===== src/rtl/sdram_access_arbiter_if.sv =====
// rtl/sdram_access_arbiter_if.sv - client grant handshake and SDRAM glue bundle for the access arbiter
interface sdram_access_arbiter_if;
   logic        iC0_Rd_Req, iC0_Wr_Req, oC0_Rd_Ack, oC0_Wr_Ack, iC0_Rd_Done, iC0_Wr_Done;
   logic        iC1_Rd_Req, iC1_Wr_Req, oC1_Rd_Ack, oC1_Wr_Ack, iC1_Rd_Done, iC1_Wr_Done;
   logic [23:0] iC0_Rd_Addr, iC0_Wr_Addr, iC1_Rd_Addr, iC1_Wr_Addr;
   logic [15:0] iC0_Wr_Data, iC1_Wr_Data, oC0_SDRAM_Data, oC1_SDRAM_Data;
   logic        iC0_SDRAM_Rd_Req, iC0_SDRAM_Wr_Req, oC0_SDRAM_Rd_Done, oC0_SDRAM_Wr_Done;
   logic        iC1_SDRAM_Rd_Req, iC1_SDRAM_Wr_Req, oC1_SDRAM_Rd_Done, oC1_SDRAM_Wr_Done;
   logic [23:0] oSDRAM_Rd_Addr, oSDRAM_Wr_Addr;
   logic [15:0] iSDRAM_Data, oSDRAM_Wr_Data;
   logic        oSDRAM_Rd_Req, oSDRAM_Wr_Req, iSDRAM_Rd_Done, iSDRAM_Wr_Done;
   logic [2:0]  oGrant;
   logic [1:0]  oErr;

   modport slave (
      input  iC0_Rd_Req, iC0_Wr_Req, iC0_Rd_Done, iC0_Wr_Done,
      input  iC1_Rd_Req, iC1_Wr_Req, iC1_Rd_Done, iC1_Wr_Done,
      input  iC0_Rd_Addr, iC0_Wr_Addr, iC0_Wr_Data, iC0_SDRAM_Rd_Req, iC0_SDRAM_Wr_Req,
      input  iC1_Rd_Addr, iC1_Wr_Addr, iC1_Wr_Data, iC1_SDRAM_Rd_Req, iC1_SDRAM_Wr_Req,
      input  iSDRAM_Data, iSDRAM_Rd_Done, iSDRAM_Wr_Done,
      output oC0_Rd_Ack, oC0_Wr_Ack, oC1_Rd_Ack, oC1_Wr_Ack,
      output oC0_SDRAM_Data, oC1_SDRAM_Data,
      output oC0_SDRAM_Rd_Done, oC0_SDRAM_Wr_Done, oC1_SDRAM_Rd_Done, oC1_SDRAM_Wr_Done,
      output oSDRAM_Rd_Addr, oSDRAM_Wr_Addr, oSDRAM_Wr_Data, oSDRAM_Rd_Req, oSDRAM_Wr_Req,
      output oGrant, oErr
   );

   modport master (
      output iC0_Rd_Req, iC0_Wr_Req, iC0_Rd_Done, iC0_Wr_Done,
      output iC1_Rd_Req, iC1_Wr_Req, iC1_Rd_Done, iC1_Wr_Done,
      output iC0_Rd_Addr, iC0_Wr_Addr, iC0_Wr_Data, iC0_SDRAM_Rd_Req, iC0_SDRAM_Wr_Req,
      output iC1_Rd_Addr, iC1_Wr_Addr, iC1_Wr_Data, iC1_SDRAM_Rd_Req, iC1_SDRAM_Wr_Req,
      output iSDRAM_Data, iSDRAM_Rd_Done, iSDRAM_Wr_Done,
      input  oC0_Rd_Ack, oC0_Wr_Ack, oC1_Rd_Ack, oC1_Wr_Ack,
      input  oC0_SDRAM_Data, oC1_SDRAM_Data,
      input  oC0_SDRAM_Rd_Done, oC0_SDRAM_Wr_Done, oC1_SDRAM_Rd_Done, oC1_SDRAM_Wr_Done,
      input  oSDRAM_Rd_Addr, oSDRAM_Wr_Addr, oSDRAM_Wr_Data, oSDRAM_Rd_Req, oSDRAM_Wr_Req,
      input  oGrant, oErr
   );
endinterface


===== src/rtl/sdram_access_arbiter.sv =====
// rtl/sdram_access_arbiter.sv - round-robin SDRAM access grant arbiter for two read/write clients
module sdram_access_arbiter #(
   parameter logic [23:0] TIMEOUT = 24'd0
) (
   input  logic                  clk,
   input  logic                  rst,
   sdram_access_arbiter_if.slave bus
);
   typedef enum logic [1:0] {IDLE, ACK, GRANT} state_t;

   // Source index ring: 0 C0_WR, 1 C0_RD, 2 C1_WR, 3 C1_RD; bit1 = client, bit0 = read
   state_t      state_q, state_d;
   logic [1:0]  src_q, src_d, ptr_q, ptr_d;
   logic [23:0] wd_cnt_q, wd_cnt_d;
   logic [1:0]  err_q, err_d;
   logic [23:0] rd_addr_q, rd_addr_d, wr_addr_q, wr_addr_d;
   logic [15:0] wr_data_q, wr_data_d;

   logic [3:0]  req;
   logic        in_grant, g_client, g_wr;
   logic        sel_rd_req, sel_wr_req, sel_rd_rel, sel_wr_rel;
   logic [23:0] sel_rd_addr, sel_wr_addr;
   logic [15:0] sel_wr_data;
   logic        release_hit, mismatch, expire;

   assign req         = {bus.iC1_Rd_Req, bus.iC1_Wr_Req, bus.iC0_Rd_Req, bus.iC0_Wr_Req};
   assign in_grant    = (state_q == GRANT);
   assign g_client    = src_q[1];
   assign g_wr        = ~src_q[0];

   assign sel_rd_req  = g_client ? bus.iC1_SDRAM_Rd_Req : bus.iC0_SDRAM_Rd_Req;
   assign sel_wr_req  = g_client ? bus.iC1_SDRAM_Wr_Req : bus.iC0_SDRAM_Wr_Req;
   assign sel_rd_addr = g_client ? bus.iC1_Rd_Addr      : bus.iC0_Rd_Addr;
   assign sel_wr_addr = g_client ? bus.iC1_Wr_Addr      : bus.iC0_Wr_Addr;
   assign sel_wr_data = g_client ? bus.iC1_Wr_Data      : bus.iC0_Wr_Data;
   assign sel_rd_rel  = g_client ? bus.iC1_Rd_Done      : bus.iC0_Rd_Done;
   assign sel_wr_rel  = g_client ? bus.iC1_Wr_Done      : bus.iC0_Wr_Done;

   assign release_hit = in_grant && (g_wr ? sel_wr_rel : sel_rd_rel);
   assign mismatch    = in_grant && (g_wr ? sel_rd_req : sel_wr_req);
   // Expiry lands on the TIMEOUT-th GRANT cycle so the requests drop within it
   assign expire      = in_grant && (TIMEOUT != 24'd0) && (wd_cnt_q == TIMEOUT - 24'd1);

   always_ff @(posedge clk) begin
      if (rst) begin
         state_q   <= IDLE;
         src_q     <= 2'd0;
         ptr_q     <= 2'd0;
         wd_cnt_q  <= 24'd0;
         err_q     <= 2'b00;
         rd_addr_q <= 24'd0;
         wr_addr_q <= 24'd0;
         wr_data_q <= 16'd0;
      end else begin
         state_q   <= state_d;
         src_q     <= src_d;
         ptr_q     <= ptr_d;
         wd_cnt_q  <= wd_cnt_d;
         err_q     <= err_d;
         rd_addr_q <= rd_addr_d;
         wr_addr_q <= wr_addr_d;
         wr_data_q <= wr_data_d;
      end
   end

   always_comb begin
      logic       found;
      logic [1:0] idx;
      state_d  = state_q;
      src_d    = src_q;
      ptr_d    = ptr_q;
      wd_cnt_d = wd_cnt_q;
      err_d    = err_q | {mismatch, expire};
      found    = 1'b0;
      idx      = 2'd0;
      case (state_q)
         IDLE: begin
            for (int i = 0; i < 4; i++) begin
               idx = ptr_q + 2'(i);
               if (!found && req[idx]) begin
                  found = 1'b1;
                  src_d = idx;
               end
            end
            if (found) state_d = ACK;
         end
         ACK: begin
            state_d  = GRANT;
            wd_cnt_d = 24'd0;
         end
         GRANT: begin
            wd_cnt_d = wd_cnt_q + 24'd1;
            if (release_hit || expire) begin
               state_d = IDLE;
               ptr_d   = src_q + 2'd1;
            end
         end
         default: state_d = IDLE;
      endcase
   end

   always_comb begin
      rd_addr_d = rd_addr_q;
      wr_addr_d = wr_addr_q;
      wr_data_d = wr_data_q;
      if (in_grant && !g_wr) rd_addr_d = sel_rd_addr;
      if (in_grant && g_wr) begin
         wr_addr_d = sel_wr_addr;
         wr_data_d = sel_wr_data;
      end
   end

   assign bus.oSDRAM_Rd_Addr    = rd_addr_d;
   assign bus.oSDRAM_Wr_Addr    = wr_addr_d;
   assign bus.oSDRAM_Wr_Data    = wr_data_d;
   assign bus.oSDRAM_Rd_Req     = in_grant && !g_wr && !expire && sel_rd_req;
   assign bus.oSDRAM_Wr_Req     = in_grant &&  g_wr && !expire && sel_wr_req;

   assign bus.oC0_Wr_Ack        = (state_q == ACK) && (src_q == 2'd0);
   assign bus.oC0_Rd_Ack        = (state_q == ACK) && (src_q == 2'd1);
   assign bus.oC1_Wr_Ack        = (state_q == ACK) && (src_q == 2'd2);
   assign bus.oC1_Rd_Ack        = (state_q == ACK) && (src_q == 2'd3);

   assign bus.oC0_SDRAM_Rd_Done = in_grant && !g_wr && !g_client && bus.iSDRAM_Rd_Done;
   assign bus.oC1_SDRAM_Rd_Done = in_grant && !g_wr &&  g_client && bus.iSDRAM_Rd_Done;
   assign bus.oC0_SDRAM_Wr_Done = in_grant &&  g_wr && !g_client && bus.iSDRAM_Wr_Done;
   assign bus.oC1_SDRAM_Wr_Done = in_grant &&  g_wr &&  g_client && bus.iSDRAM_Wr_Done;

   assign bus.oC0_SDRAM_Data    = bus.iSDRAM_Data;
   assign bus.oC1_SDRAM_Data    = bus.iSDRAM_Data;

   assign bus.oGrant            = in_grant ? {1'b1, g_client, g_wr} : 3'b000;
   assign bus.oErr              = err_d;
endmodule


===== src/flat_wrapper.sv =====
// flat-port wrapper written by rule: the top's interface ports become plain ports
module sdram_access_arbiter_flat 
#(
   parameter logic [23:0] TIMEOUT = 24'd0
)
  (clk, rst, bus_iC0_Rd_Req, bus_iC0_Wr_Req, bus_iC0_Rd_Done, bus_iC0_Wr_Done, bus_iC1_Rd_Req, bus_iC1_Wr_Req, bus_iC1_Rd_Done, bus_iC1_Wr_Done, bus_iC0_Rd_Addr, bus_iC0_Wr_Addr, bus_iC0_Wr_Data, bus_iC0_SDRAM_Rd_Req, bus_iC0_SDRAM_Wr_Req, bus_iC1_Rd_Addr, bus_iC1_Wr_Addr, bus_iC1_Wr_Data, bus_iC1_SDRAM_Rd_Req, bus_iC1_SDRAM_Wr_Req, bus_iSDRAM_Data, bus_iSDRAM_Rd_Done, bus_iSDRAM_Wr_Done, bus_oC0_Rd_Ack, bus_oC0_Wr_Ack, bus_oC1_Rd_Ack, bus_oC1_Wr_Ack, bus_oC0_SDRAM_Data, bus_oC1_SDRAM_Data, bus_oC0_SDRAM_Rd_Done, bus_oC0_SDRAM_Wr_Done, bus_oC1_SDRAM_Rd_Done, bus_oC1_SDRAM_Wr_Done, bus_oSDRAM_Rd_Addr, bus_oSDRAM_Wr_Addr, bus_oSDRAM_Wr_Data, bus_oSDRAM_Rd_Req, bus_oSDRAM_Wr_Req, bus_oGrant, bus_oErr);
  sdram_access_arbiter_if bus_i ();
  input  logic clk;
  input  logic rst;
  input wire logic [$bits(bus_i.iC0_Rd_Req)-1:0] bus_iC0_Rd_Req;
  input wire logic [$bits(bus_i.iC0_Wr_Req)-1:0] bus_iC0_Wr_Req;
  input wire logic [$bits(bus_i.iC0_Rd_Done)-1:0] bus_iC0_Rd_Done;
  input wire logic [$bits(bus_i.iC0_Wr_Done)-1:0] bus_iC0_Wr_Done;
  input wire logic [$bits(bus_i.iC1_Rd_Req)-1:0] bus_iC1_Rd_Req;
  input wire logic [$bits(bus_i.iC1_Wr_Req)-1:0] bus_iC1_Wr_Req;
  input wire logic [$bits(bus_i.iC1_Rd_Done)-1:0] bus_iC1_Rd_Done;
  input wire logic [$bits(bus_i.iC1_Wr_Done)-1:0] bus_iC1_Wr_Done;
  input wire logic [$bits(bus_i.iC0_Rd_Addr)-1:0] bus_iC0_Rd_Addr;
  input wire logic [$bits(bus_i.iC0_Wr_Addr)-1:0] bus_iC0_Wr_Addr;
  input wire logic [$bits(bus_i.iC0_Wr_Data)-1:0] bus_iC0_Wr_Data;
  input wire logic [$bits(bus_i.iC0_SDRAM_Rd_Req)-1:0] bus_iC0_SDRAM_Rd_Req;
  input wire logic [$bits(bus_i.iC0_SDRAM_Wr_Req)-1:0] bus_iC0_SDRAM_Wr_Req;
  input wire logic [$bits(bus_i.iC1_Rd_Addr)-1:0] bus_iC1_Rd_Addr;
  input wire logic [$bits(bus_i.iC1_Wr_Addr)-1:0] bus_iC1_Wr_Addr;
  input wire logic [$bits(bus_i.iC1_Wr_Data)-1:0] bus_iC1_Wr_Data;
  input wire logic [$bits(bus_i.iC1_SDRAM_Rd_Req)-1:0] bus_iC1_SDRAM_Rd_Req;
  input wire logic [$bits(bus_i.iC1_SDRAM_Wr_Req)-1:0] bus_iC1_SDRAM_Wr_Req;
  input wire logic [$bits(bus_i.iSDRAM_Data)-1:0] bus_iSDRAM_Data;
  input wire logic [$bits(bus_i.iSDRAM_Rd_Done)-1:0] bus_iSDRAM_Rd_Done;
  input wire logic [$bits(bus_i.iSDRAM_Wr_Done)-1:0] bus_iSDRAM_Wr_Done;
  output wire logic [$bits(bus_i.oC0_Rd_Ack)-1:0] bus_oC0_Rd_Ack;
  output wire logic [$bits(bus_i.oC0_Wr_Ack)-1:0] bus_oC0_Wr_Ack;
  output wire logic [$bits(bus_i.oC1_Rd_Ack)-1:0] bus_oC1_Rd_Ack;
  output wire logic [$bits(bus_i.oC1_Wr_Ack)-1:0] bus_oC1_Wr_Ack;
  output wire logic [$bits(bus_i.oC0_SDRAM_Data)-1:0] bus_oC0_SDRAM_Data;
  output wire logic [$bits(bus_i.oC1_SDRAM_Data)-1:0] bus_oC1_SDRAM_Data;
  output wire logic [$bits(bus_i.oC0_SDRAM_Rd_Done)-1:0] bus_oC0_SDRAM_Rd_Done;
  output wire logic [$bits(bus_i.oC0_SDRAM_Wr_Done)-1:0] bus_oC0_SDRAM_Wr_Done;
  output wire logic [$bits(bus_i.oC1_SDRAM_Rd_Done)-1:0] bus_oC1_SDRAM_Rd_Done;
  output wire logic [$bits(bus_i.oC1_SDRAM_Wr_Done)-1:0] bus_oC1_SDRAM_Wr_Done;
  output wire logic [$bits(bus_i.oSDRAM_Rd_Addr)-1:0] bus_oSDRAM_Rd_Addr;
  output wire logic [$bits(bus_i.oSDRAM_Wr_Addr)-1:0] bus_oSDRAM_Wr_Addr;
  output wire logic [$bits(bus_i.oSDRAM_Wr_Data)-1:0] bus_oSDRAM_Wr_Data;
  output wire logic [$bits(bus_i.oSDRAM_Rd_Req)-1:0] bus_oSDRAM_Rd_Req;
  output wire logic [$bits(bus_i.oSDRAM_Wr_Req)-1:0] bus_oSDRAM_Wr_Req;
  output wire logic [$bits(bus_i.oGrant)-1:0] bus_oGrant;
  output wire logic [$bits(bus_i.oErr)-1:0] bus_oErr;
  assign bus_i.iC0_Rd_Req = bus_iC0_Rd_Req;
  assign bus_i.iC0_Wr_Req = bus_iC0_Wr_Req;
  assign bus_i.iC0_Rd_Done = bus_iC0_Rd_Done;
  assign bus_i.iC0_Wr_Done = bus_iC0_Wr_Done;
  assign bus_i.iC1_Rd_Req = bus_iC1_Rd_Req;
  assign bus_i.iC1_Wr_Req = bus_iC1_Wr_Req;
  assign bus_i.iC1_Rd_Done = bus_iC1_Rd_Done;
  assign bus_i.iC1_Wr_Done = bus_iC1_Wr_Done;
  assign bus_i.iC0_Rd_Addr = bus_iC0_Rd_Addr;
  assign bus_i.iC0_Wr_Addr = bus_iC0_Wr_Addr;
  assign bus_i.iC0_Wr_Data = bus_iC0_Wr_Data;
  assign bus_i.iC0_SDRAM_Rd_Req = bus_iC0_SDRAM_Rd_Req;
  assign bus_i.iC0_SDRAM_Wr_Req = bus_iC0_SDRAM_Wr_Req;
  assign bus_i.iC1_Rd_Addr = bus_iC1_Rd_Addr;
  assign bus_i.iC1_Wr_Addr = bus_iC1_Wr_Addr;
  assign bus_i.iC1_Wr_Data = bus_iC1_Wr_Data;
  assign bus_i.iC1_SDRAM_Rd_Req = bus_iC1_SDRAM_Rd_Req;
  assign bus_i.iC1_SDRAM_Wr_Req = bus_iC1_SDRAM_Wr_Req;
  assign bus_i.iSDRAM_Data = bus_iSDRAM_Data;
  assign bus_i.iSDRAM_Rd_Done = bus_iSDRAM_Rd_Done;
  assign bus_i.iSDRAM_Wr_Done = bus_iSDRAM_Wr_Done;
  assign bus_oC0_Rd_Ack = bus_i.oC0_Rd_Ack;
  assign bus_oC0_Wr_Ack = bus_i.oC0_Wr_Ack;
  assign bus_oC1_Rd_Ack = bus_i.oC1_Rd_Ack;
  assign bus_oC1_Wr_Ack = bus_i.oC1_Wr_Ack;
  assign bus_oC0_SDRAM_Data = bus_i.oC0_SDRAM_Data;
  assign bus_oC1_SDRAM_Data = bus_i.oC1_SDRAM_Data;
  assign bus_oC0_SDRAM_Rd_Done = bus_i.oC0_SDRAM_Rd_Done;
  assign bus_oC0_SDRAM_Wr_Done = bus_i.oC0_SDRAM_Wr_Done;
  assign bus_oC1_SDRAM_Rd_Done = bus_i.oC1_SDRAM_Rd_Done;
  assign bus_oC1_SDRAM_Wr_Done = bus_i.oC1_SDRAM_Wr_Done;
  assign bus_oSDRAM_Rd_Addr = bus_i.oSDRAM_Rd_Addr;
  assign bus_oSDRAM_Wr_Addr = bus_i.oSDRAM_Wr_Addr;
  assign bus_oSDRAM_Wr_Data = bus_i.oSDRAM_Wr_Data;
  assign bus_oSDRAM_Rd_Req = bus_i.oSDRAM_Rd_Req;
  assign bus_oSDRAM_Wr_Req = bus_i.oSDRAM_Wr_Req;
  assign bus_oGrant = bus_i.oGrant;
  assign bus_oErr = bus_i.oErr;
  sdram_access_arbiter #(.TIMEOUT(TIMEOUT)) u_core (.clk(clk), .rst(rst), .bus(bus_i));
endmodule

===== config.mk =====
export PLATFORM = ihp-sg13g2
export DESIGN_NAME = sdram_access_arbiter_flat
export DESIGN_NICKNAME = d
export VERILOG_FILES = /design/src/rtl/sdram_access_arbiter_if.sv /design/src/rtl/sdram_access_arbiter.sv /design/src/flat_wrapper.sv
export SDC_FILE = /design/constraint.sdc
export NUM_CORES = 1
export LEC_CHECK = 0
export ABC_AREA = 1
export BUFFER_PORTS_ARGS = -buffer_cell sg13g2_buf_2
export CORE_ASPECT_RATIO = 0.8
export CORE_MARGIN = 20
export CORE_UTILIZATION = 40
export DETAILED_ROUTE_END_ITERATION = 8
export PLACE_DENSITY_LB_ADDON = 0.15
export SYNTH_ARGS = -nofsm -noshare
export SYNTH_HDL_FRONTEND = slang
export SYNTH_SLANG_ARGS = --single-unit
export TNS_END_PERCENT = 20

===== constraint.sdc =====
create_clock -name clk -period 3.1 [get_ports clk]
set_input_delay 0.155 -clock clk [delete_from_list [all_inputs] [get_ports clk]]
set_output_delay 0.155 -clock clk [all_outputs]
set_load 0.05 [all_outputs]

==> results of run 1 <==
sequential cells by signal, indices dropped and copies added (netlist names):
name / cells
u_core.err_q: 1
u_core.wr_addr_q: 24
u_core.wr_data_q: 16
u_core.rd_addr_q: 24
u_core.ptr_q: 2
u_core.src_q: 2
u_core.state_q: 2
area by class of cell:
| class | instances | area share, % |
|---|---|---|
| flip-flops and latches | 71 | 32.3 |
| multi-input cells | 339 | 27.8 |
| repair buffers | 260 | 21.3 |
| clock buffers | 17 | 6.96 |
| inverters | 122 | 6.36 |
| tie cells | 72 | 4.86 |
| clock inverters | 9 | 0.455 |
power breakdown:
group	total (uW)	internal, uW	switching [uW]
Combinational	689	216	473
Sequential	1370	1350	24.9
Clock	1100	779	322
kinds of logic (layout without fill, tap and decap cells):
logic type / after synthesis / in the layout / synth area share [%]
AOI/OAI and AO/OA: 56 / 56 / 9.38
buffers and inverters: 186 / 408 / 16.4
other: 2 / 72 / 0.187
xor gates and xnor gates: 2 / 2 / 0.374
and+or+nand+nor: 281 / 281 / 28.8
DFF: 71 / 71 / 44.9
metrics by stage:
stage	cell area [um^2]	utilization, %	hold WS [ns]	power [uW]	std cells
global route	10800	57.4	0.0158	3280	890
floorplan	8260	-	0.322	1900	668
finish	10800	57.4	0.0271	3160	890
CTS	10800	57.4	0.0153	3190	890
detailed placement	9960	53.1	0.310	2070	864
global placement	9960	53.1	0.310	2060	864
layout by cell type, fill, tap and decap left out, drive strengths merged:
cell / instances
nor2b: 2
xor2: 1
nand2b: 3
buf: 277
and2: 1
nand2: 150
inv: 131
a22oi: 1
nor2: 89
tielo: 1
dfrbpq: 71
nor3: 3
a21oi: 8
and3: 24
nand3: 9
o21ai: 7
a221oi: 40
tiehi: 71
xnor2: 1
routing by layer:
layer	part of all wire [%]	vias up	global-route usage (%)	routed length (um)
Metal2	53	1809	20.6	10800
Metal1	-	2369	-	-
Metal3	44	87	13.5	8980
Metal5	0	-	0	0
Metal4	2.3	0	0.200	467
how the worst max path moves through the flow:
stage,from,endpoint,slack (ns),depth (start not counted)
final,u_core.src_q[1]$_SDFFE_PP0P_,bus_oSDRAM_Wr_Addr[4],1.04,12
after global routing,u_core.src_q[1]$_SDFFE_PP0P_,bus_oSDRAM_Wr_Addr[4],0.81,12
after CTS,u_core.src_q[1]$_SDFFE_PP0P_,bus_oSDRAM_Wr_Addr[5],1.02,12
after detailed placement,u_core.src_q[1]$_SDFFE_PP0P_,bus_oSDRAM_Wr_Addr[5],1.34,12
after global placement,u_core.src_q[1]$_SDFFE_PP0P_,bus_oSDRAM_Wr_Addr[2],1.44,12
after floorplan,u_core.state_q[1]$_SDFFE_PP0P_,bus_oC0_SDRAM_Wr_Done,1.66,7
==> out/summary.txt, run 1 <==
fin. max-slew vios - 0
Global Route Usage Sum - 8.36%
failing checks - max-fanout violations
VDD IR max - 6.93 mV
initial core utilization - 41.4%
achievable clock frequency - 486 MHz
RSZ-0062 raised after global routing - false
crit-path max cell delay - 0.26 ns
Crit. End Element - primary output
Yosys reg bits - 71
Top FF cell, synth - dfrbpq_1
Storage cell area - 3480 um^2
post-route DRC violation count - 0
final hold violation count - 0
Die H - 165 um
r2r setup slk - 1.46 ns
crit-path leading delay family - buffers and inverters
PwrDens - 294 nW/um^2
Tightest Hold Check Type - in2reg
MaxCap Viol Count - 0
critical path class - reg2out
Synth top cells by count - nand2_1, inv_1, nor2_1
post-synth top area share - 44.9%
area of the multi-input gates - 2990 um^2
clock sink total - 71
reg2reg start - u_core.src_q[1]$_SDFFE_PP0P_
post-route antenna net violation count - 0
post-layout min period - 2.06 ns
dpl hpwl - 17500 um
Hold Path Origin - rst
Clock Root Buffer - buf_8
detailed-router iteration count before antenna repair - 4
Layout Nets - 1043
Yosys cell types - 26
critical path data arrival time - 1.90 ns
crit path cell chain - inv_2 > nor2_1 > nand2_1 > inv_1 > buf_1 > buf_1 > buf_1 > nand2_1 > inv_1 > a221oi_1 > inv_1 > buf_2
Hold Path End - u_core.wr_data_q[4]$_SDFF_PP0_
initial antenna violation count - 0
post-CTS setup buffer count - 0
skew final - 0.00381 ns
worst slew pin tran - 0.228 ns
share of layout cells above drive strength 1 - 28.2%
WP data required - 2.94 ns
Gate Count Post-Synth - 598
Setup TNS - 0 ns
CTS tree - done
Port Buf Inserts - 221
filler instances - 1129
die area - 32200 um^2
R2R depth - 11
register area share after synthesis - 44.9%
Mean Syn Cell Area - 13.0 um^2
Total Wirelength - 20200 um
Max FO, Critical Path - 8
largest net degree at the start of global routing - 17
hold depth - 2
I/O pins - 271
Resized Gates After CTS - 0
TritonCTS buffer count - 17
die width - 196 um
Synth area leader - dfrbpq_1
tap cell count - 0
via/cell ratio - 4.79
Avg WL per Cell - 22.8 um
H-tree Lvls - 4
Setup WS pre-CTS - 1.34 ns
element type at the critical path start - flip-flop
Core Footprint - 18800 um^2
worst path buffer plus inverter count - 8
max-fanout violation count - 1
R2R Path End - u_core.wr_addr_q[6]$_SDFF_PP0_
fin crit share - 66.4%
vias in the first global route - 4557
final worst slack - 1.04 ns
antenna cells - 0
status - finished with violations
critical path's slowest cell - dfrbpq_1
DR vias - 4265
Max-slew headroom - 90.9%
final setup vio count - 0
DRT iter0 DRCs - 196
first-pass GRT wire length - 30600 um
Overflow after GRT - 0
Area growth syn-to-layout - 38.7%
worst skew pair latency - 0.29 ns
most frequent cell after synthesis - nand2_1
deepest clock path buffer count - 2
cell row count - 32
Worst-path clk slew - 0.03 ns
Syn. warnings - 1
top cells by area, synth - dfrbpq_1, nand2_1, inv_1
GP Congestion - 0.600
Static Leak - 0.551 uW
synthesized area - 7750 um^2
CTS Hold Bufs - 0
No activity file was read; power rests on OpenSTA's default activity.
==> run 2: changes to the inputs <==
Settings changed: ABC_AREA 1 to 0.
Clock period 3.1 ns to 1.8 ns, I/O delays scaled along.
==> run 2 against run 1 <==
- the flow still finishes with violations (max-fanout violations)
- flip-flop and latch count unchanged
- register-to-register slack got worse by 1.0 ns
- global-route usage decreased by 0.93 points
- utilization decreased by 2.4 points
- highest routed layer unchanged
- clock power increased by 72%
- wire length decreased by 6.9%
==> out/summary.txt, run 2 <==
worst skew pair latency - 0.29 ns (about the same)
critical path's slowest cell - mux2_2
stages on the worst setup path - 6 (-6)
register area share after synthesis - 41.5% (-3.3 points)
Clock Root Buffer - buf_8
WP data required - 1.71 ns (-1.23 ns)
Gate Count Post-Synth - 398 (-33%)
VDD IR max - 25.1 mV (+260%)
PwrDens - 450 nW/um^2 (+53%)
final core utilization - 54.9% (-2.4 points)
Global Route Usage Sum - 7.44% (-0.93 points)
R2R Path End - u_core.wr_addr_q[6]$_SDFF_PP0_
skew final - 0.00272 ns (-0.00109 ns)
H-tree Lvls - 4 (unchanged)
Yosys cell types - 33 (+27%)
R2R depth - 6 (-5)
via/cell ratio - 4.90 (+2.3%)
failing checks - max-fanout violations
post-synth top area share - 41.5% (-3.3 points)
commonest non-fill, non-tap cells in the layout - buf_2, mux2_2, dfrbpq_1, tiehi, nor2b_2
TritonCTS buffer count - 17 (unchanged)
biggest regs - u_core.rd_addr_q: 24 flops, u_core.wr_addr_q: 24 flops, u_core.wr_data_q: 16 flops
dpl hpwl - 16100 um (-8.0%)
critical path data arrival time - 1.57 ns (-0.33 ns)
final setup vio count - 0 (unchanged)
cell mode on critical path - buf_1
Tightest Hold Check Type - in2reg
Static Leak - 0.647 uW (+17%)
Synth top cells by count - mux2_2, dfrbpq_1, nor2b_2
Synth area leader - dfrbpq_1
reg2reg start - u_core.state_q[1]$_SDFFE_PP0P_
Top FF cell, synth - dfrbpq_1
die area - 34200 um^2 (+6.2%)
Max-slew headroom - 87.9% (-3.0 points)
Mean Syn Cell Area - 21.0 um^2 (+62%)
Yosys reg bits - 71 (unchanged)
area of the multi-input gates - 3930 um^2 (+32%)
Core Footprint - 20100 um^2 (+7.3%)
Overflow after GRT - 0 (unchanged)
fin. max-slew vios - 0 (unchanged)
achievable clock frequency - 602 MHz
post-route antenna net violation count - 0 (unchanged)
largest net degree at the start of global routing - 17 (unchanged)
tap cell count - 0 (unchanged)
clock sink total - 71 (unchanged)
Syn. warnings - 1 (unchanged)
filler instances - 1125 (-0.35%)
crit path cell chain - nor2b_2 > buf_1 > and2_2 > buf_1 > mux2_2 > buf_2
initial antenna violation count - 0 (unchanged)
detailed-router iteration count before antenna repair - 4 (unchanged)
max-fanout violation count - 1 (unchanged)
Avg WL per Cell - 27.4 um (+21%)
critical path class - reg2out
I/O pins - 271 (unchanged)
initial core utilization - 41.6% (+0.29 points)
worst path buffer plus inverter count - 3 (-5)
synthesized area - 8380 um^2 (+8.0%)
worst slew pin tran - 0.302 ns (+0.0741 ns)
deepest clock path buffer count - 2 (unchanged)
cell row count - 33 (+3.1%)
most frequent cell after synthesis - mux2_2
Crit. End Element - primary output
top cells by area, synth - dfrbpq_1, mux2_2, mux2_1
die width - 202 um (+3.1%)
busiest grt layer - Metal2
MaxCap Viol Count - 0 (unchanged)
Layout Nets - 840 (-19%)
DR vias - 3367 (-21%)
GP Congestion - 0.604 (+0.67%)
Critical path destination - bus_oSDRAM_Wr_Addr[6]
Die H - 169 um (+3.0%)
Total Wirelength - 18900 um (-6.9%)
post-layout min period - 1.66 ns
CTS tree - done
share of layout cells above drive strength 1 - 57.4% (+29 points)
final hold violation count - 0 (unchanged)
Storage cell area - 3480 um^2 (unchanged)
Setup crit start - u_core.state_q[1]$_SDFFE_PP0P_
grt Metal3 use - 12.8% (-0.69 points)
commonest non-fill, non-tap cell in the layout - buf_2
crit-path leading delay family - buffers and inverters
DRT iter0 DRCs - 72 (-63%)
Max FO, Critical Path - 8 (unchanged)
GRT Metal2 Usage - 17.3% (-3.3 points)
crit-path max cell delay - 0.23 ns (-0.03 ns)
Port Buf Inserts - 221 (unchanged)
Setup TNS - 0 ns (unchanged)
vias in the first global route - 3923 (-14%)
post-CTS setup buffer count - 0 (unchanged)
first-pass GRT wire length - 28100 um (-8.3%)
element type at the critical path start - flip-flop
RSZ-0062 raised after global routing - true
antenna cells - 0 (unchanged)
r2r setup slk - 0.46 ns (-1.00 ns)
status - finished with violations
Worst-path clk slew - 0.03 ns (about the same)
post-route DRC violation count - 0 (unchanged)
fin crit share - 92.2%
GRT Metal4 Usage - 0.0921% (-0.11 points)
Area growth syn-to-layout - 31.9%
[run 2: cell count changes after synthesis, moves of 42 or more]
cell     delta
nor2b_2    +55
inv_1     -113
nand2_1   -144
mux2_2     +88
nor2_1     -77
mux2_1     +42
[run 2: stage by stage]
stage	hold WS (ns)	total power (uW)	area [um^2]	cells	worst slack, ns
6_report	0.146	4980	11100	687	0.140
5_1_grt	0.144	5150	11100	687	-0.00345
4_1_cts	0.129	5030	11000	687	0.0531
3_5_place_dp	0.180	3110	10200	660	0.377
3_3_place_gp	0.180	3100	10200	660	0.451
2_1_floorplan	0.235	3000	8890	468	0.638
[run 2: logic make-up after synthesis]
group,count (synthesis),synth area share [%]
other,2,0.173
flip-flops,71,41.5
AO/OA/AOI/OAI,15,1.91
AND/OR/NAND/NOR,109,14.3
multiplexers,131,30.5
buffers and inverters,69,11.4
XOR/XNOR,1,0.173
[run 2: layout make-up]
| type | count | share of cell area [%] |
|---|---|---|
| Clock inverter | 9 | 0.443 |
| Timing Repair Buffer | 257 | 20.8 |
| Sequential cell | 71 | 31.5 |
| Multi-Input combinational cell | 256 | 35.6 |
| Clock buffer | 17 | 6.78 |
| Tie cell | 72 | 4.73 |
| Inverter | 5 | 0.263 |
[run 2: metal layers]
metal	part of all wire [%]	vias up	routed length, um
Metal1	-	1870	-
Metal2	53	1478	10000
Metal3	46	19	8740
Metal4	0.46	0	86
Metal5	0	-	0
[run 2: timing repair]
action / CTS / global route
endpoints found under the hold margin: 4 / 0
gates resized for setup: 0 / 3
endpoints found under the setup margin: 0 / 25
hold buffers: 1 / 0
[run 2: how the worst min path moves through the flow]
stage / start / endpoint / cells after the start
after floorplan: rst / u_core.state_q[0]$_SDFFE_PP0P_ / 2
after global placement: bus_iSDRAM_Data[6] / bus_oC0_SDRAM_Data[6] / 0
after detailed placement: bus_iSDRAM_Data[6] / bus_oC0_SDRAM_Data[6] / 0
after CTS: bus_iC1_Rd_Req / u_core.src_q[1]$_SDFFE_PP0P_ / 4
after global routing: bus_iC1_Rd_Req / u_core.src_q[1]$_SDFFE_PP0P_ / 4
final: bus_iC1_Rd_Req / u_core.src_q[1]$_SDFFE_PP0P_ / 4
[run 2: where the power goes]
part	internal, uW	total [uW]	switching [uW]
sequential	2220	2250	22.2
combinational	429	848	419
clock	1340	1890	544
[run 2: worst register-to-register path, delay by kind of cell, from the launching register on]
| kind | cells | stage delay (ns) |
|---|---|---|
| DFF | 1 | 0.21 |
| and+or+nand+nor | 3 | 0.43 |
| buffers and inverters | 2 | 0.35 |
| muxes | 1 | 0.23 |
==> run 3: changes to the inputs <==
Settings changed: CTS_BUF_LIST from default to sg13g2_buf_4, GPL_TIMING_DRIVEN from default to 0.
==> run 3 against run 2 <==
- the run still ends with max-fanout violations unresolved
- flip-flop and latch count is the same
- wire length increased by 13%
- combinational power increased by 24%
- first-iteration DRC count rose by 14%
- die area is the same
- final cell count is 12% higher
- sequential power about the same
- largest cell class unchanged
- utilization is 3.4 points higher
- clock power shrank 61%
- cell area up 6.2%
- power shrank 19%
- count of clock-buffer cells in the layout stayed put
==> out/summary.txt, run 3 (synthesis gave the netlist of run 2 again) <==
status - finished with violations
failing checks - max-fanout violations
first-pass GRT wire length - 31000 um (+10%)
Port Buf Inserts - 251 (+14%)
I/O pins - 271 (unchanged)
Setup crit start - u_core.state_q[1]$_SDFFE_PP0P_
die width - 202 um (unchanged)
post-layout min period - 1.67 ns (+0.00853 ns)
final core utilization - 58.3% (+3.4 points)
Tightest Hold Check Type - in2reg
element type at the critical path start - flip-flop
CTS tree - done
critical path class - reg2out
dpl hpwl - 18500 um (+15%)
TritonCTS buffer count - 17 (unchanged)
Clock Root Buffer - buf_4
Max-slew headroom - 88.8% (+0.88 points)
detailed-router iteration count before antenna repair - 4 (unchanged)
initial antenna violation count - 0 (unchanged)
r2r setup slk - 0.42 ns (-0.04 ns)
H-tree Lvls - 4 (unchanged)
commonest non-fill, non-tap cells in the layout - buf_2, mux2_2, dfrbpq_1, tiehi, nor2b_2
share of layout cells above drive strength 1 - 58.6% (+1.3 points)
Core Footprint - 20100 um^2 (unchanged)
worst slew pin tran - 0.280 ns (-0.0222 ns)
commonest non-fill, non-tap cell in the layout - buf_2
fin crit share - 92.7% (+0.47 points)
biggest regs - u_core.rd_addr_q: 24 flops, u_core.wr_addr_q: 24 flops, u_core.wr_data_q: 16 flops
filler instances - 1078 (-4.2%)
post-CTS setup buffer count - 0 (unchanged)
fin. max-slew vios - 0 (unchanged)
WL Metal4 - 175 um (+100%)
Worst-path clk slew - 0.04 ns (about the same)
achievable clock frequency - 599 MHz (-0.51%)
Setup TNS - 0 ns (unchanged)
Total Wirelength - 21400 um (+13%)
PwrDens - 342 nW/um^2 (-24%)
antenna cells - 0 (unchanged)
Avg WL per Cell - 27.8 um (+1.2%)
Global Route Usage Sum - 8.28% (+0.85 points)
MaxCap Viol Count - 0 (unchanged)
post-route antenna net violation count - 0 (unchanged)
clock sink total - 71 (unchanged)
Overflow after GRT - 0 (unchanged)
initial core utilization - 41.6% (unchanged)
GP Congestion - 0.616 (+2.0%)
Area growth syn-to-layout - 40.1%
Crit. End Element - primary output
DRT iter0 DRCs - 82 (+14%)
critical path data arrival time - 1.58 ns (about the same)
Metal3 wire len - 9450 um (+8.1%)
Static Leak - 0.613 uW (-5.2%)
tap cell count - 0 (unchanged)
Max FO, Critical Path - 8 (unchanged)
largest net degree at the start of global routing - 17 (unchanged)
WP data required - 1.71 ns (about the same)
reg2reg start - u_core.state_q[1]$_SDFFE_PP0P_
Layout Nets - 922 (+9.8%)
final setup vio count - 0 (unchanged)
Die H - 169 um (unchanged)
skew final - 0.00397 ns (+0.00125 ns)
deepest clock path buffer count - 2 (unchanged)
Hold Path Origin - bus_iC1_Rd_Req
DR vias - 3645 (+8.3%)
VDD IR max - 5.83 mV (-77%)
Pwr Total - 4010 uW (-19%)
post-route DRC violation count - 0 (unchanged)
vias in the first global route - 4007 (+2.1%)
cell row count - 33 (unchanged)
RSZ-0062 raised after global routing - false
die area - 34200 um^2 (unchanged)
worst skew pair latency - 0.28 ns (about the same)
final hold violation count - 0 (unchanged)
max-fanout violation count - 1 (unchanged)
via/cell ratio - 4.74 (-3.3%)
Metal2 Wirelength - 11700 um (+17%)
max layer used - Metal4
-- run 3: cell type report --
class / instances / area [um^2] / area share, %
tie: 72 / 523 / 4.45
timing repair buffer: 275 / 2550 / 21.8
multi-input combinational: 256 / 3930 / 33.5
clock buffer: 17 / 247 / 2.10
inverter: 5 / 29.0 / 0.247
clock inverter: 9 / 49.0 / 0.417
buffer: 64 / 925 / 7.88
sequential: 71 / 3480 / 29.6
-- run 3: final timing paths --
kind / to / cells past startpoint
setup / recovery: bus_oSDRAM_Wr_Data[0] / 9
hold / removal: u_core.src_q[1]$_SDFFE_PP0P_ / 4
hold reg to reg: u_core.err_q[1]$_SDFF_PP0_ / 2
setup reg to reg: u_core.wr_data_q[11]$_SDFF_PP0_ / 9
-- run 3: worst max-delay path: stages (launching register included) --
cell and delay (ns):
dfrbpq_1 0.20, nor2b_2 0.13, buf_8 0.08, buf_2 0.11, and2_2 0.14, buf_16 0.09
buf_16 0.07, buf_4 0.12, mux2_2 0.20, buf_2 0.14
-- run 3: report_power, final --
group / switching (uW) / internal [uW] / total (uW)
clock: 374 / 358 / 733
sequential: 13.7 / 2210 / 2230
combinational: 520 / 533 / 1050
-- run 3: stage by stage --
step	cell area, um^2	hold WS, ns	std cells	worst slack (ns)
3_3_place_gp	11200	0.270	719	0.674
5_1_grt	11700	0.120	769	0.00190
2_1_floorplan	8890	0.235	468	0.638
4_1_cts	11700	0.110	769	0.0126
6_report	11700	0.131	769	0.131
3_5_place_dp	11300	0.273	742	0.0980
-- run 3: layer usage --
metal   track usage (%)  vias up
Metal3             13.5       36
Metal5                0        -
Metal4                0        0
Metal2             20.5     1574
Metal1                -     2035
-- run 3: timing repair --
action	in CTS	in global routing
endpoints found under the hold margin	3	0
gates resized for setup	14	12
hold buffers	1	0
pin swaps	0	0
setup endpoints to repair	60	51
